## config.mk

```make
export PLATFORM = ihp-sg13g2
export DESIGN_NAME = instr_rom_loader
export DESIGN_NICKNAME = d
export VERILOG_FILES = /design/src/rtl/instr_rom_loader_pkg.sv /design/src/rtl/instr_rom_loader_byte_packer.sv /design/src/rtl/instr_rom_loader.sv
export SDC_FILE = /design/constraint.sdc
export NUM_CORES = 1
export LEC_CHECK = 0
export ABC_AREA = 0
export BUFFER_PORTS_ARGS = -buffer_cell sg13g2_buf_2
export CORE_MARGIN = 24
export CORE_UTILIZATION = 40
export CTS_CLUSTER_DIAMETER = 50
export DETAILED_ROUTE_END_ITERATION = 8
export PLACE_DENSITY_LB_ADDON = 0.3
export SLEW_MARGIN = 40
export SYNTH_ARGS = -nofsm -noshare
export SYNTH_HDL_FRONTEND = slang
export SYNTH_HIERARCHICAL = 1
export SYNTH_SLANG_ARGS = --single-unit
```

## constraint.sdc

```tcl
create_clock -name clk -period 2.65 [get_ports clk]
set_clock_uncertainty 0.05 [all_clocks]
set_input_delay 0.3975 -clock clk [delete_from_list [all_inputs] [get_ports clk]]
set_output_delay 0.3975 -clock clk [all_outputs]
set_load 0.01 [all_outputs]
```

## src/rtl/instr_rom_loader_pkg.sv

```systemverilog
// Shared constants and state encoding for the instruction ROM loader.
package instr_rom_loader_pkg;

  localparam int unsigned ROM_ADDR_W      = 8;
  localparam int unsigned INSTR_W         = 32;
  localparam int unsigned BYTES_PER_INSTR = 4;
  localparam logic [31:0] TERMINATOR      = 32'h0000_0000;

  typedef enum logic [1:0] {
    ST_IDLE,
    ST_COLLECT,
    ST_WRITE,
    ST_DONE
  } loader_state_t;

endpackage

```

## src/rtl/instr_rom_loader_byte_packer.sv

```systemverilog
// Packs an MSB-first byte stream into 32-bit instruction words.
module instr_rom_loader_byte_packer
  import instr_rom_loader_pkg::*;
(
  input  logic               clk,
  input  logic               reset,
  input  logic               clear,
  input  logic               take,
  input  logic [7:0]         byte_data,
  output logic [INSTR_W-1:0] word,
  output logic               word_complete
);

  logic [1:0] lane;

  // Lane counter and assembly register; the first byte of a word lands in the MSB.
  always_ff @(posedge clk or posedge reset) begin
    if (reset) begin
      lane <= '0;
      word <= '0;
    end else if (clear) begin
      lane <= '0;
      word <= '0;
    end else if (take) begin
      lane <= lane + 2'd1;
      case (lane)
        2'd0:    word[31:24] <= byte_data;
        2'd1:    word[23:16] <= byte_data;
        2'd2:    word[15:8]  <= byte_data;
        default: word[7:0]   <= byte_data;
      endcase
    end
  end

  // Pulses on the handshake that fills the last lane.
  assign word_complete = take && (lane == 2'd3);

endmodule

```

## src/rtl/instr_rom_loader.sv

```systemverilog
// Byte-stream loader for the instruction ROM: packs words, writes them
// sequentially and stops on the all-zero terminator or when memory is full.
module instr_rom_loader
  import instr_rom_loader_pkg::*;
#(
  parameter int unsigned ADDR_W = ROM_ADDR_W,
  parameter int unsigned DATA_W = INSTR_W
) (
  input  logic              clk,
  input  logic              reset,
  input  logic              start,
  input  logic              byte_valid,
  input  logic [7:0]        byte_data,
  output logic              byte_ready,
  output logic              wr_en,
  output logic [ADDR_W-1:0] wr_addr,
  output logic [DATA_W-1:0] wr_data,
  output logic [31:0]       rom_size,
  output logic              load_done,
  output logic              overflow
);

  loader_state_t     state, state_nxt;
  logic [ADDR_W:0]   count, count_inc;
  logic [ADDR_W-1:0] addr_q;
  logic [DATA_W-1:0] data_q;
  logic [DATA_W-1:0] word;
  logic              word_complete;
  logic              take, arm, is_term, wr_fire;

  assign take      = byte_valid && byte_ready;
  assign arm       = start && ((state == ST_IDLE) || (state == ST_DONE));
  assign count_inc = count + (ADDR_W+1)'(1);
  assign is_term   = (word == TERMINATOR);
  assign wr_fire   = (state == ST_WRITE) && !is_term;

  instr_rom_loader_byte_packer u_packer (
    .clk           (clk),
    .reset         (reset),
    .clear         (arm),
    .take          (take),
    .byte_data     (byte_data),
    .word          (word),
    .word_complete (word_complete)
  );

  // State register.
  always_ff @(posedge clk or posedge reset) begin
    if (reset) state <= ST_IDLE;
    else       state <= state_nxt;
  end

  // Next-state logic; memory full is reached when the incremented count hits 2**ADDR_W.
  always_comb begin
    state_nxt = state;
    case (state)
      ST_IDLE:    if (arm) state_nxt = ST_COLLECT;
      ST_COLLECT: if (word_complete) state_nxt = ST_WRITE;
      ST_WRITE:   state_nxt = (is_term || count_inc[ADDR_W]) ? ST_DONE : ST_COLLECT;
      ST_DONE:    if (arm) state_nxt = ST_COLLECT;
      default:    state_nxt = ST_IDLE;
    endcase
  end

  // Word counter, size/flag registers and the held write address/data.
  always_ff @(posedge clk or posedge reset) begin
    if (reset) begin
      count     <= '0;
      rom_size  <= '0;
      load_done <= 1'b0;
      overflow  <= 1'b0;
      addr_q    <= '0;
      data_q    <= '0;
    end else if (arm) begin
      count     <= '0;
      rom_size  <= '0;
      load_done <= 1'b0;
      overflow  <= 1'b0;
    end else if (state == ST_WRITE) begin
      if (is_term) begin
        rom_size  <= 32'({count, 2'b00});
        load_done <= 1'b1;
      end else begin
        count  <= count_inc;
        addr_q <= count[ADDR_W-1:0];
        data_q <= word;
        if (count_inc[ADDR_W]) begin
          rom_size  <= 32'({count_inc, 2'b00});
          overflow  <= 1'b1;
          load_done <= 1'b1;
        end
      end
    end
  end

  // Outputs: the write port shows the live word during the write cycle and the
  // registered copy afterwards, so wr_addr/wr_data hold between strobes.
  always_comb begin
    byte_ready = (state == ST_COLLECT);
    wr_en      = wr_fire;
    wr_addr    = wr_fire ? count[ADDR_W-1:0] : addr_q;
    wr_data    = wr_fire ? word : data_q;
  end

endmodule

```

==> reports/metrics.cfg, run 1 <==
[logic_synthesis]
yosys_register_bits=96
synth.cell_area_um2=8010
synthDistinctLibCells=28
synthFlopType=dfrbpq_1
synthTopCellsByCount=96 x dfrbpq_1, 61 x mux2_1, 35 x nor2b_1
synth-seq-area-share=0.588
synth_top_area_cell=dfrbpq_1
synth_area_leaders=dfrbpq_1 59%, mux2_1 14%, nor2b_1 4.0%
avgSynthCellArea_um2=20.0
yosysWarningCount=4
synth_top_area_share=0.588
synth_most_common_cell=dfrbpq_1
synth_cells=401

[sta]
worst_pin_slew_ns=0.497
fmax_ghz=0.420
fin_crit_ns=2.38
slew_viol_final=0
fin_setup_tns_ns=0
rsz0062_at_grt=no
final_hold_viol_count=0
fanout_violations=1
finalCritPeriodShare=0.899
slew_headroom=0.802
setup_viol=0

[layout]
stdcell_area_um2=9360
drive_gt1_frac=0.173
nets=510
seqCellArea_um2=4700
fillers=1086
multi_input_area_um2=2820
syn_to_final_growth_pct=17.0
num_antenna_cells=0

[setup_path]
crit_type=reg -> out
worstRegToRegCells=8
r2r_end=count[5]$_DFFE_PP0P_
worstPathMaxFanout=7
worstPathRequired_ns=2.20
worstSetupStartpointType=flip-flop
regToRegSetupSlack_ns=0.77
arrival_ns=1.93
path_cells=nor4_1, nand4_1, o21ai_1, buf_1, buf_1, mux2_1, buf_2
crit_path_frequent_cell=buf_1
cp_slowest_cell=nand4_1
rr_startpoint=u_packer/word[17]$_DFFE_PP0P_
slowest_delay_ns=0.27
worstSetupEndpointType=primary output

[worst_hold_path]
min_from=byte_data[1]
hp-class=in -> reg
worstHoldEndpoint=u_packer/word[1]$_DFFE_PP0P_
hold_path_depth=3

[die]
row_count=36
initial_core_util=0.417
well_tap_count=0
pin_count=88
dieArea_um2=35900
coreArea_um2=19200
die_w_um=189
die_h_um=189

[drt]
drtIter0Drc=175
drtAntennaViolNets=0
wl_per_cell_um=31.0
drc=0
vias_per_cell=6.15
num_vias=3051
dr.pass1.iters=4
wl_um=15400

[clocking]
cts_tree=built
hold_buffers=0
numClockSinks=96
htree_num_levels=4
post_cts_resized=0
clk_pin_slew_ns=0.03
cts_setup_buffers=0
clockBufferDepth=2
numCtsBuffers=17
cts-root-buf=buf_8
clk_latency_ns=0.30

[global_routing]
grt_use_total=0.0596
overflow=0
grt.busiest_layer=Metal2
metal2_usage=0.138
grtUsagemetal4=0
grt_pass1_wl_um=23900
use_metal3=0.104
grt_max_degree=17
antenna_found_initial=0
grt_pass1_vias=3403

[pwr]
powerDensity_nw_per_um2=550
p_leak_nw=678
peakVddDrop_v=0.00533
total_power_mw=5.15

[job]
cap_violations=0

[placement]
dp_hpwl_um=12200
portBuffers=64
place.gp.congestion=0.529
placed_area_um2=8610

[outcome]
run_status=complete, but fails checks
failed_checks=max-fanout violations

-- layer usage --
metal	routed length [um]	vias to the layer above
Metal5	23	-
Metal4	160	6
Metal3	7560	47
Metal2	7650	1406
Metal1	-	1592
-- area by class of cell --
class / count / area share
Sequential cell: 96 / 0.502
Multi-Input combinational cell: 246 / 0.301
Timing Repair Buffer: 99 / 0.0893
Clock buffer: 17 / 0.0800
Tie cell: 23 / 0.0178
Inverter: 15 / 0.00911
-- cells in the final DEF, fill, tap and decap left out, drive strengths merged --
master  Yosys  layout
buf        43     116
dfrbpq     96      96
mux2       61      61
nor2b      35      35
nand2      29      29
tielo       1      23
o21ai      20      20
a21oi      19      19
inv        15      15
nor2       13      13
a21o       13      13
nor3        9       9
nor4        8       8
and2        8       8
a22oi       7       7
nand2b      6       6
or2         6       6
nand3       4       4
nand4       3       3
nand3b      2       2
xnor2       2       2
or3         1       1
-- metrics by stage --
step                      instances  hold slack, ns  worst slack [ns]  utilization
after detailed placement        479           0.240             0.577        0.449
after global routing            496           0.217            0.0521        0.488
after global placement          479           0.234             0.565        0.449
after CTS                       496           0.215             0.221        0.488
after floorplan                 423           0.234             0.907            -
final                           496           0.231             0.268        0.488
-- worst max-delay path by stage --
stage / from / cells past startpoint / slack, ns / to
detailed placement: u_packer/word[17]$_DFFE_PP0P_ / 7 / 0.58 / wr_data[10]
floorplan: reset / 1 / 0.91 / addr_q[0]$_DFFE_PP0P_
finish: u_packer/word[17]$_DFFE_PP0P_ / 7 / 0.27 / wr_data[15]
global route: u_packer/word[17]$_DFFE_PP0P_ / 7 / 0.05 / wr_data[15]
global placement: u_packer/word[21]$_DFFE_PP0P_ / 7 / 0.56 / wr_data[10]
CTS: u_packer/word[21]$_DFFE_PP0P_ / 7 / 0.22 / wr_data[15]
-- cell families (layout without fill, tap and decap cells) --
family                    count (synthesis)  in the layout  share of synthesized area
buffers and inverters                    58            131                     0.0589
DFF                                      96             96                      0.588
other                                     1             23                   0.000907
xor gates and xnor gates                  2              2                    0.00363
muxes                                    61             61                      0.138
AOI/OAI and AO/OA                        59             59                     0.0750
and+or+nand+nor                         124            124                      0.136
-- critical path, delay by kind of cell, from the launching register on --
kind / cells / cell delay (ns)
multiplexers: 1 / 0.23
buffers and inverters: 3 / 0.55
AO/OA/AOI/OAI: 1 / 0.16
flip-flops: 1 / 0.19
AND/OR/NAND/NOR: 2 / 0.51
-- flip-flops by register name, summed over array words and instances, names as in the netlist --
signal and count:
data_q 32, overflow 1, addr_q 8, u_packer/lane 2
u_packer/word 32, rom_size 9, count 9, load_done 1
state 2
-- power by group --
group	internal (mW)	switching (mW)
clock	0.903	0.416
combinational	0.519	0.497
sequential	2.63	0.176
total	4.06	1.09
(Power assumes the default switching activity.)
==> inputs of run 2 (changes only) <==
--- a/config.mk
+++ b/config.mk
@@ -7,11 +7,9 @@
 export LEC_CHECK = 0
 export ABC_AREA = 0
 export BUFFER_PORTS_ARGS = -buffer_cell sg13g2_buf_2
-export CORE_MARGIN = 24
 export CORE_UTILIZATION = 40
 export CTS_CLUSTER_DIAMETER = 50
 export DETAILED_ROUTE_END_ITERATION = 8
-export PLACE_DENSITY_LB_ADDON = 0.3
 export SLEW_MARGIN = 40
 export SYNTH_ARGS = -nofsm -noshare
 export SYNTH_HDL_FRONTEND = slang
==> run 2 against run 1 <==
  * The flow still finishes with violations (max-fanout violations)
  * Die area decreased by 13%
  * Final cell count increased by 0.60%
  * Sequential cell count unchanged
  * Sequential share of layout area decreased by 0.12 points
  * Largest cell class unchanged
  * Highest routed layer is now Metal4
==> reports/metrics.cfg, run 2 (same netlist as run 1, synthesis figures left out) <==
[placement]
portBuffers=64  ; unchanged
dp_hpwl_um=11700  ; -3.8%
place_ws_ns=0.527  ; -0.0496 ns
place.gp.congestion=0.518  ; -2.1%

[sta]
whs_ns=0.229  ; -0.00132 ns
final_hold_viol_count=0  ; unchanged
setup_viol=0  ; unchanged
fin_setup_tns_ns=0  ; unchanged
setup_ws_ns=0.280  ; +0.0122 ns
worst_pin_slew_ns=0.458  ; -0.0383 ns
slew_headroom=0.817  ; +0.0153
fanout_violations=1  ; unchanged
fin_crit_ns=2.37  ; -0.0122 ns
fmax_ghz=0.422  ; +0.51%
finalCritPeriodShare=0.894  ; -0.00461
rsz0062_at_grt=no
slew_viol_final=0  ; unchanged

[global_routing]
grt_max_degree=17  ; unchanged
grt_pass1_vias=3233  ; -5.0%
grt_pass1_wl_um=22900  ; -4.0%
grt_use_total=0.0661  ; +0.00645
overflow=0  ; unchanged
antenna_found_initial=0  ; unchanged

[setup_path]
arrival_ns=1.92  ; about the same
worstSetupStartpointType=flip-flop
worstSetupEndpointType=primary output
crit_type=reg -> out
worstPathRequired_ns=2.20  ; about the same
worstRegToRegCells=8  ; unchanged
worstPathMaxFanout=8  ; +1

[drt]
dr.pass1.iters=4  ; unchanged
drtAntennaViolNets=0  ; unchanged
wl_um=14900  ; -3.4%
metal3WireLength_um=6950  ; -8.1%
drc=0  ; unchanged
drtIter0Drc=141  ; -19%
metal4_wirelength_um=176  ; +10%
drt-metal2-wl_um=7740  ; +1.1%
wl_per_cell_um=29.8  ; -4.0%
num_vias=3034  ; -0.56%
vias_per_cell=6.08  ; -1.2%

[worst_hold_path]
hp-class=in -> reg
hold_path_depth=3  ; unchanged

[layout]
biggestRegsByFlops=data_q x32, u_packer/word x32
num_antenna_cells=0  ; unchanged
nets=513  ; +0.59%
utilization=0.476  ; -0.0121
layout_common_cells=96 x dfrbpq_1, 65 x buf_2, 61 x mux2_1
final_common_cell=dfrbpq_1
drive_gt1_frac=0.172  ; -0.00104
syn_to_final_growth_pct=17.2

[clocking]
clk_pin_slew_ns=0.03  ; about the same
clockBufferDepth=2  ; unchanged
clk_latency_ns=0.30  ; about the same
numClockSinks=96  ; unchanged
cts-root-buf=buf_8
hold_buffers=0  ; unchanged
cts_tree=built
numCtsBuffers=17  ; unchanged
cts_setup_buffers=0  ; unchanged
post_cts_resized=0  ; unchanged
htree_num_levels=4  ; unchanged

[pwr]
powerDensity_nw_per_um2=548  ; -0.21%
peakVddDrop_v=0.00549  ; +3.0%
p_leak_nw=708  ; +4.5%

[die]
die_h_um=176  ; -6.9%
initial_core_util=0.406  ; -0.0113
pin_count=88  ; unchanged
well_tap_count=0  ; unchanged
row_count=37  ; +2.8%
die_w_um=176  ; -6.9%
dieArea_um2=31100  ; -13%
coreArea_um2=19700  ; +2.8%

[outcome]
run_status=complete, but fails checks
failed_checks=max-fanout violations

[job]
cap_violations=0  ; unchanged

-- run 2: cell types whose count changed in the layout (fill, tap and decap cells not counted) --
cell,delta
buf_1,+3
-- run 2: worst paths after layout --
| check | slack (ns) | endpoint | start |
|---|---|---|---|
| worst max-delay path | 0.28 | wr_addr[3] | u_packer/word[17]$_DFFE_PP0P_ |
| worst min-delay path | 0.23 | u_packer/word[7]$_DFFE_PP0P_ | byte_data[7] |
| worst max register to register | 0.76 | count[5]$_DFFE_PP0P_ | u_packer/word[17]$_DFFE_PP0P_ |
| worst min register to register | 0.25 | rom_size[9]$_DFFE_PP0P_ | rom_size[9]$_DFFE_PP0P_ |
| max in group asynchronous | 1.55 | data_q[25]$_DFFE_PP0P_ | reset |
| min in group asynchronous | 0.36 | u_packer/word[5]$_DFFE_PP0P_ | reset |
-- run 2: through the flow --
step	std cells	power, mW	instance area [um^2]
3_3_place_gp	482	3.84	8640
3_5_place_dp	482	3.86	8640
2_1_floorplan	423	3.49	8160
6_report	499	5.15	9390
5_1_grt	499	5.37	9390
4_1_cts	499	5.19	9390
-- run 2: metal layers --
layer   global-route usage  vias up  part of all wire
Metal1                   -     1592                 -
Metal2               0.161     1406              0.52
Metal3               0.108       36              0.47
Metal4            0.000581        0             0.012
Metal5                   0        -                 0
-- run 2: power breakdown --
part | switching [mW] | total, mW | internal [mW]
logic | 0.484 | 1.00 | 0.519
registers | 0.185 | 2.82 | 2.63
clock network | 0.422 | 1.32 | 0.902
total | 1.09 | 5.15 | 4.06
-- run 2: final cells by class --
cell class / instances / area [um^2]
Sequential cell: 96 / 4700
Multi-Input combinational cell: 246 / 2820
Tie cell: 23 / 167
Inverter: 15 / 85.3
Clock buffer: 17 / 749
Timing Repair Buffer: 102 / 858
Fill cell: 1124 / 10400
-- run 2: worst max-delay path: stages, from the launching register on --
cell and delay [ns]:
dfrbpq_1 0.19, nor4_1 0.25, nand4_1 0.23, o21ai_1 0.26, buf_2 0.19, buf_1 0.20, buf_1 0.13, o21ai_1 0.08
buf_2 0.10
==> inputs of run 3 (changes only) <==
--- a/config.mk
+++ b/config.mk
@@ -8,10 +8,11 @@
 export ABC_AREA = 0
 export BUFFER_PORTS_ARGS = -buffer_cell sg13g2_buf_2
 export CORE_UTILIZATION = 40
-export CTS_CLUSTER_DIAMETER = 50
 export DETAILED_ROUTE_END_ITERATION = 8
+export PLACE_DENSITY = 0.68
 export SLEW_MARGIN = 40
 export SYNTH_ARGS = -nofsm -noshare
 export SYNTH_HDL_FRONTEND = slang
 export SYNTH_HIERARCHICAL = 1
 export SYNTH_SLANG_ARGS = --single-unit
+export TNS_END_PERCENT = 100
==> run 3 against run 2 <==
  * The flow still finishes with violations (max-fanout violations)
  * Worst hold slack better by 0.0059 ns
  * Critical path depth down 1
  * Critical path type unchanged
  * Sequential power about the same
  * Largest cell class unchanged
==> reports/metrics.cfg, run 3 (same netlist as run 1, synthesis figures left out) <==
[outcome]
run_status=complete, but fails checks
failed_checks=max-fanout violations

[placement]
place.gp.congestion=0.539  ; +4.2%
portBuffers=64  ; unchanged
dp_hpwl_um=11500  ; -2.0%
placed_area_um2=8610  ; -0.25%
place_ws_ns=0.479  ; -0.0482 ns

[global_routing]
overflow=0  ; unchanged
antenna_found_initial=0  ; unchanged
grt_pass1_vias=3251  ; +0.56%
grt_use_total=0.0649  ; -0.00115
grt_pass1_wl_um=22700  ; -1.3%
grt_max_degree=17  ; unchanged

[sta]
worst_pin_slew_ns=0.469  ; +0.0102 ns
whs_ns=0.235  ; +0.00589 ns
slew_viol_final=0  ; unchanged
setup_ws_ns=0.219  ; -0.0611 ns
slew_headroom=0.813  ; -0.00406
rsz0062_at_grt=no
setup_viol=0  ; unchanged
fanout_violations=1  ; unchanged
finalCritPeriodShare=0.918  ; +0.0231
fin_setup_tns_ns=0  ; unchanged
fmax_ghz=0.411  ; -2.5%
fin_crit_ns=2.43  ; +0.0611 ns
final_hold_viol_count=0  ; unchanged

[pwr]
powerDensity_nw_per_um2=546  ; -0.48%
p_leak_nw=707  ; about the same
peakVddDrop_v=0.00594  ; +8.1%

[setup_path]
slowest_delay_ns=0.26  ; about the same
path_cells=nor4_1, nand4_1, o21ai_1, buf_1, buf_1, mux2_1, buf_2
arrival_ns=1.98  ; +0.06 ns
worstPathMaxFanout=8  ; unchanged
crit_type=reg -> out
crit_path_frequent_cell=buf_1
worstPathRequired_ns=2.20  ; about the same
worstSetupStartpointType=flip-flop
cp_slowest_cell=buf_1
worstSetupEndpointType=primary output

[clocking]
cts_tree=built
numCtsBuffers=17  ; unchanged
numClockSinks=96  ; unchanged
cts-root-buf=buf_8
htree_num_levels=4  ; unchanged
post_cts_resized=0  ; unchanged
clk_pin_slew_ns=0.03  ; about the same
clk_latency_ns=0.29  ; about the same
clockBufferDepth=2  ; unchanged

[layout]
utilization=0.475  ; about the same
stdcell_area_um2=9380  ; about the same
layout_common_cells=96 x dfrbpq_1, 66 x buf_2, 61 x mux2_1
biggestRegsByFlops=data_q x32, u_packer/word x32
syn_to_final_growth_pct=17.2  ; about the same
drive_gt1_frac=0.175  ; +0.00235
final_common_cell=dfrbpq_1
num_antenna_cells=0  ; unchanged
nets=512  ; -0.19%

[die]
pin_count=88  ; unchanged
coreArea_um2=19700  ; unchanged
dieArea_um2=31100  ; unchanged
die_h_um=176  ; unchanged
die_w_um=176  ; unchanged
initial_core_util=0.406  ; unchanged
row_count=37  ; unchanged
well_tap_count=0  ; unchanged

[drt]
drtAntennaViolNets=0  ; unchanged
metal4_wirelength_um=184  ; +4.5%
drc=0  ; unchanged
vias_per_cell=6.07  ; -0.23%
wl_um=14600  ; -1.7%
dr.pass1.iters=4  ; unchanged
drtIter0Drc=141  ; unchanged
num_vias=3021  ; -0.43%
drt-metal2-wl_um=7720  ; -0.25%
metal3WireLength_um=6710  ; -3.5%
wl_per_cell_um=29.3  ; -1.5%

[job]
cap_violations=0  ; unchanged

[worst_hold_path]
hp-class=in -> reg

[run 3: changes by cell type in the layout (fill, tap and decap cells not counted), sizes merged]
cell / change
buf: -1
[run 3: through the flow]
step / power (mW) / std cells
global placement: 3.83 / 479
CTS: 5.17 / 496
finish: 5.12 / 498
global route: 5.36 / 498
detailed placement: 3.85 / 479
floorplan: 3.49 / 423
[run 3: path summary, 6_finish.rpt]
path | from | end | slack [ns] | depth (start not counted)
setup / recovery | u_packer/word[7]$_DFFE_PP0P_ | wr_data[26] | 0.22 | 7
hold / removal | byte_data[4] | u_packer/word[4]$_DFFE_PP0P_ | 0.24 | 3
setup reg to reg | u_packer/word[7]$_DFFE_PP0P_ | count[6]$_DFFE_PP0P_ | 0.65 | 9
hold reg to reg | rom_size[6]$_DFFE_PP0P_ | rom_size[6]$_DFFE_PP0P_ | 0.25 | 2
max in group asynchronous | reset | addr_q[2]$_DFFE_PP0P_ | 1.41 | 5
min in group asynchronous | reset | u_packer/word[0]$_DFFE_PP0P_ | 0.36 | 2
[run 3: area by class of cell]
class | instances | area [um^2]
inverters | 15 | 85.3
repair buffers | 101 | 853
fillers | 1132 | 10400
multi-input cells | 246 | 2820
clock buffers | 17 | 749
flip-flops and latches | 96 | 4700
tie cells | 23 | 167
[run 3: metal layers]
layer | vias to the layer above | share of wire | GRT usage
Metal2 | 1385 | 0.53 | 0.162
Metal4 | 0 | 0.013 | 0
Metal3 | 45 | 0.46 | 0.104
Metal5 | - | 0 | 0
Metal1 | 1591 | - | -
[run 3: critical path: cells and delay by family, from the launching register on]
| family | cells | cell delay (ns) |
|---|---|---|
| AOI/OAI and AO/OA | 1 | 0.16 |
| buffers and inverters | 3 | 0.61 |
| DFF | 1 | 0.20 |
| muxes | 1 | 0.23 |
| and+or+nand+nor | 2 | 0.49 |
[run 3: where the power goes]
| group | switching [mW] | internal, mW | total (mW) |
|---|---|---|---|
| registers | 0.172 | 2.63 | 2.81 |
| clock network | 0.407 | 0.902 | 1.31 |
| logic | 0.486 | 0.518 | 1.00 |
| total | 1.06 | 4.05 | 5.12 |
[run 3: repair_timing]
item | CTS | global route
setup buffers | 0 | 2
endpoints found under the setup margin | 0 | 6
hold buffers | 0 | 0
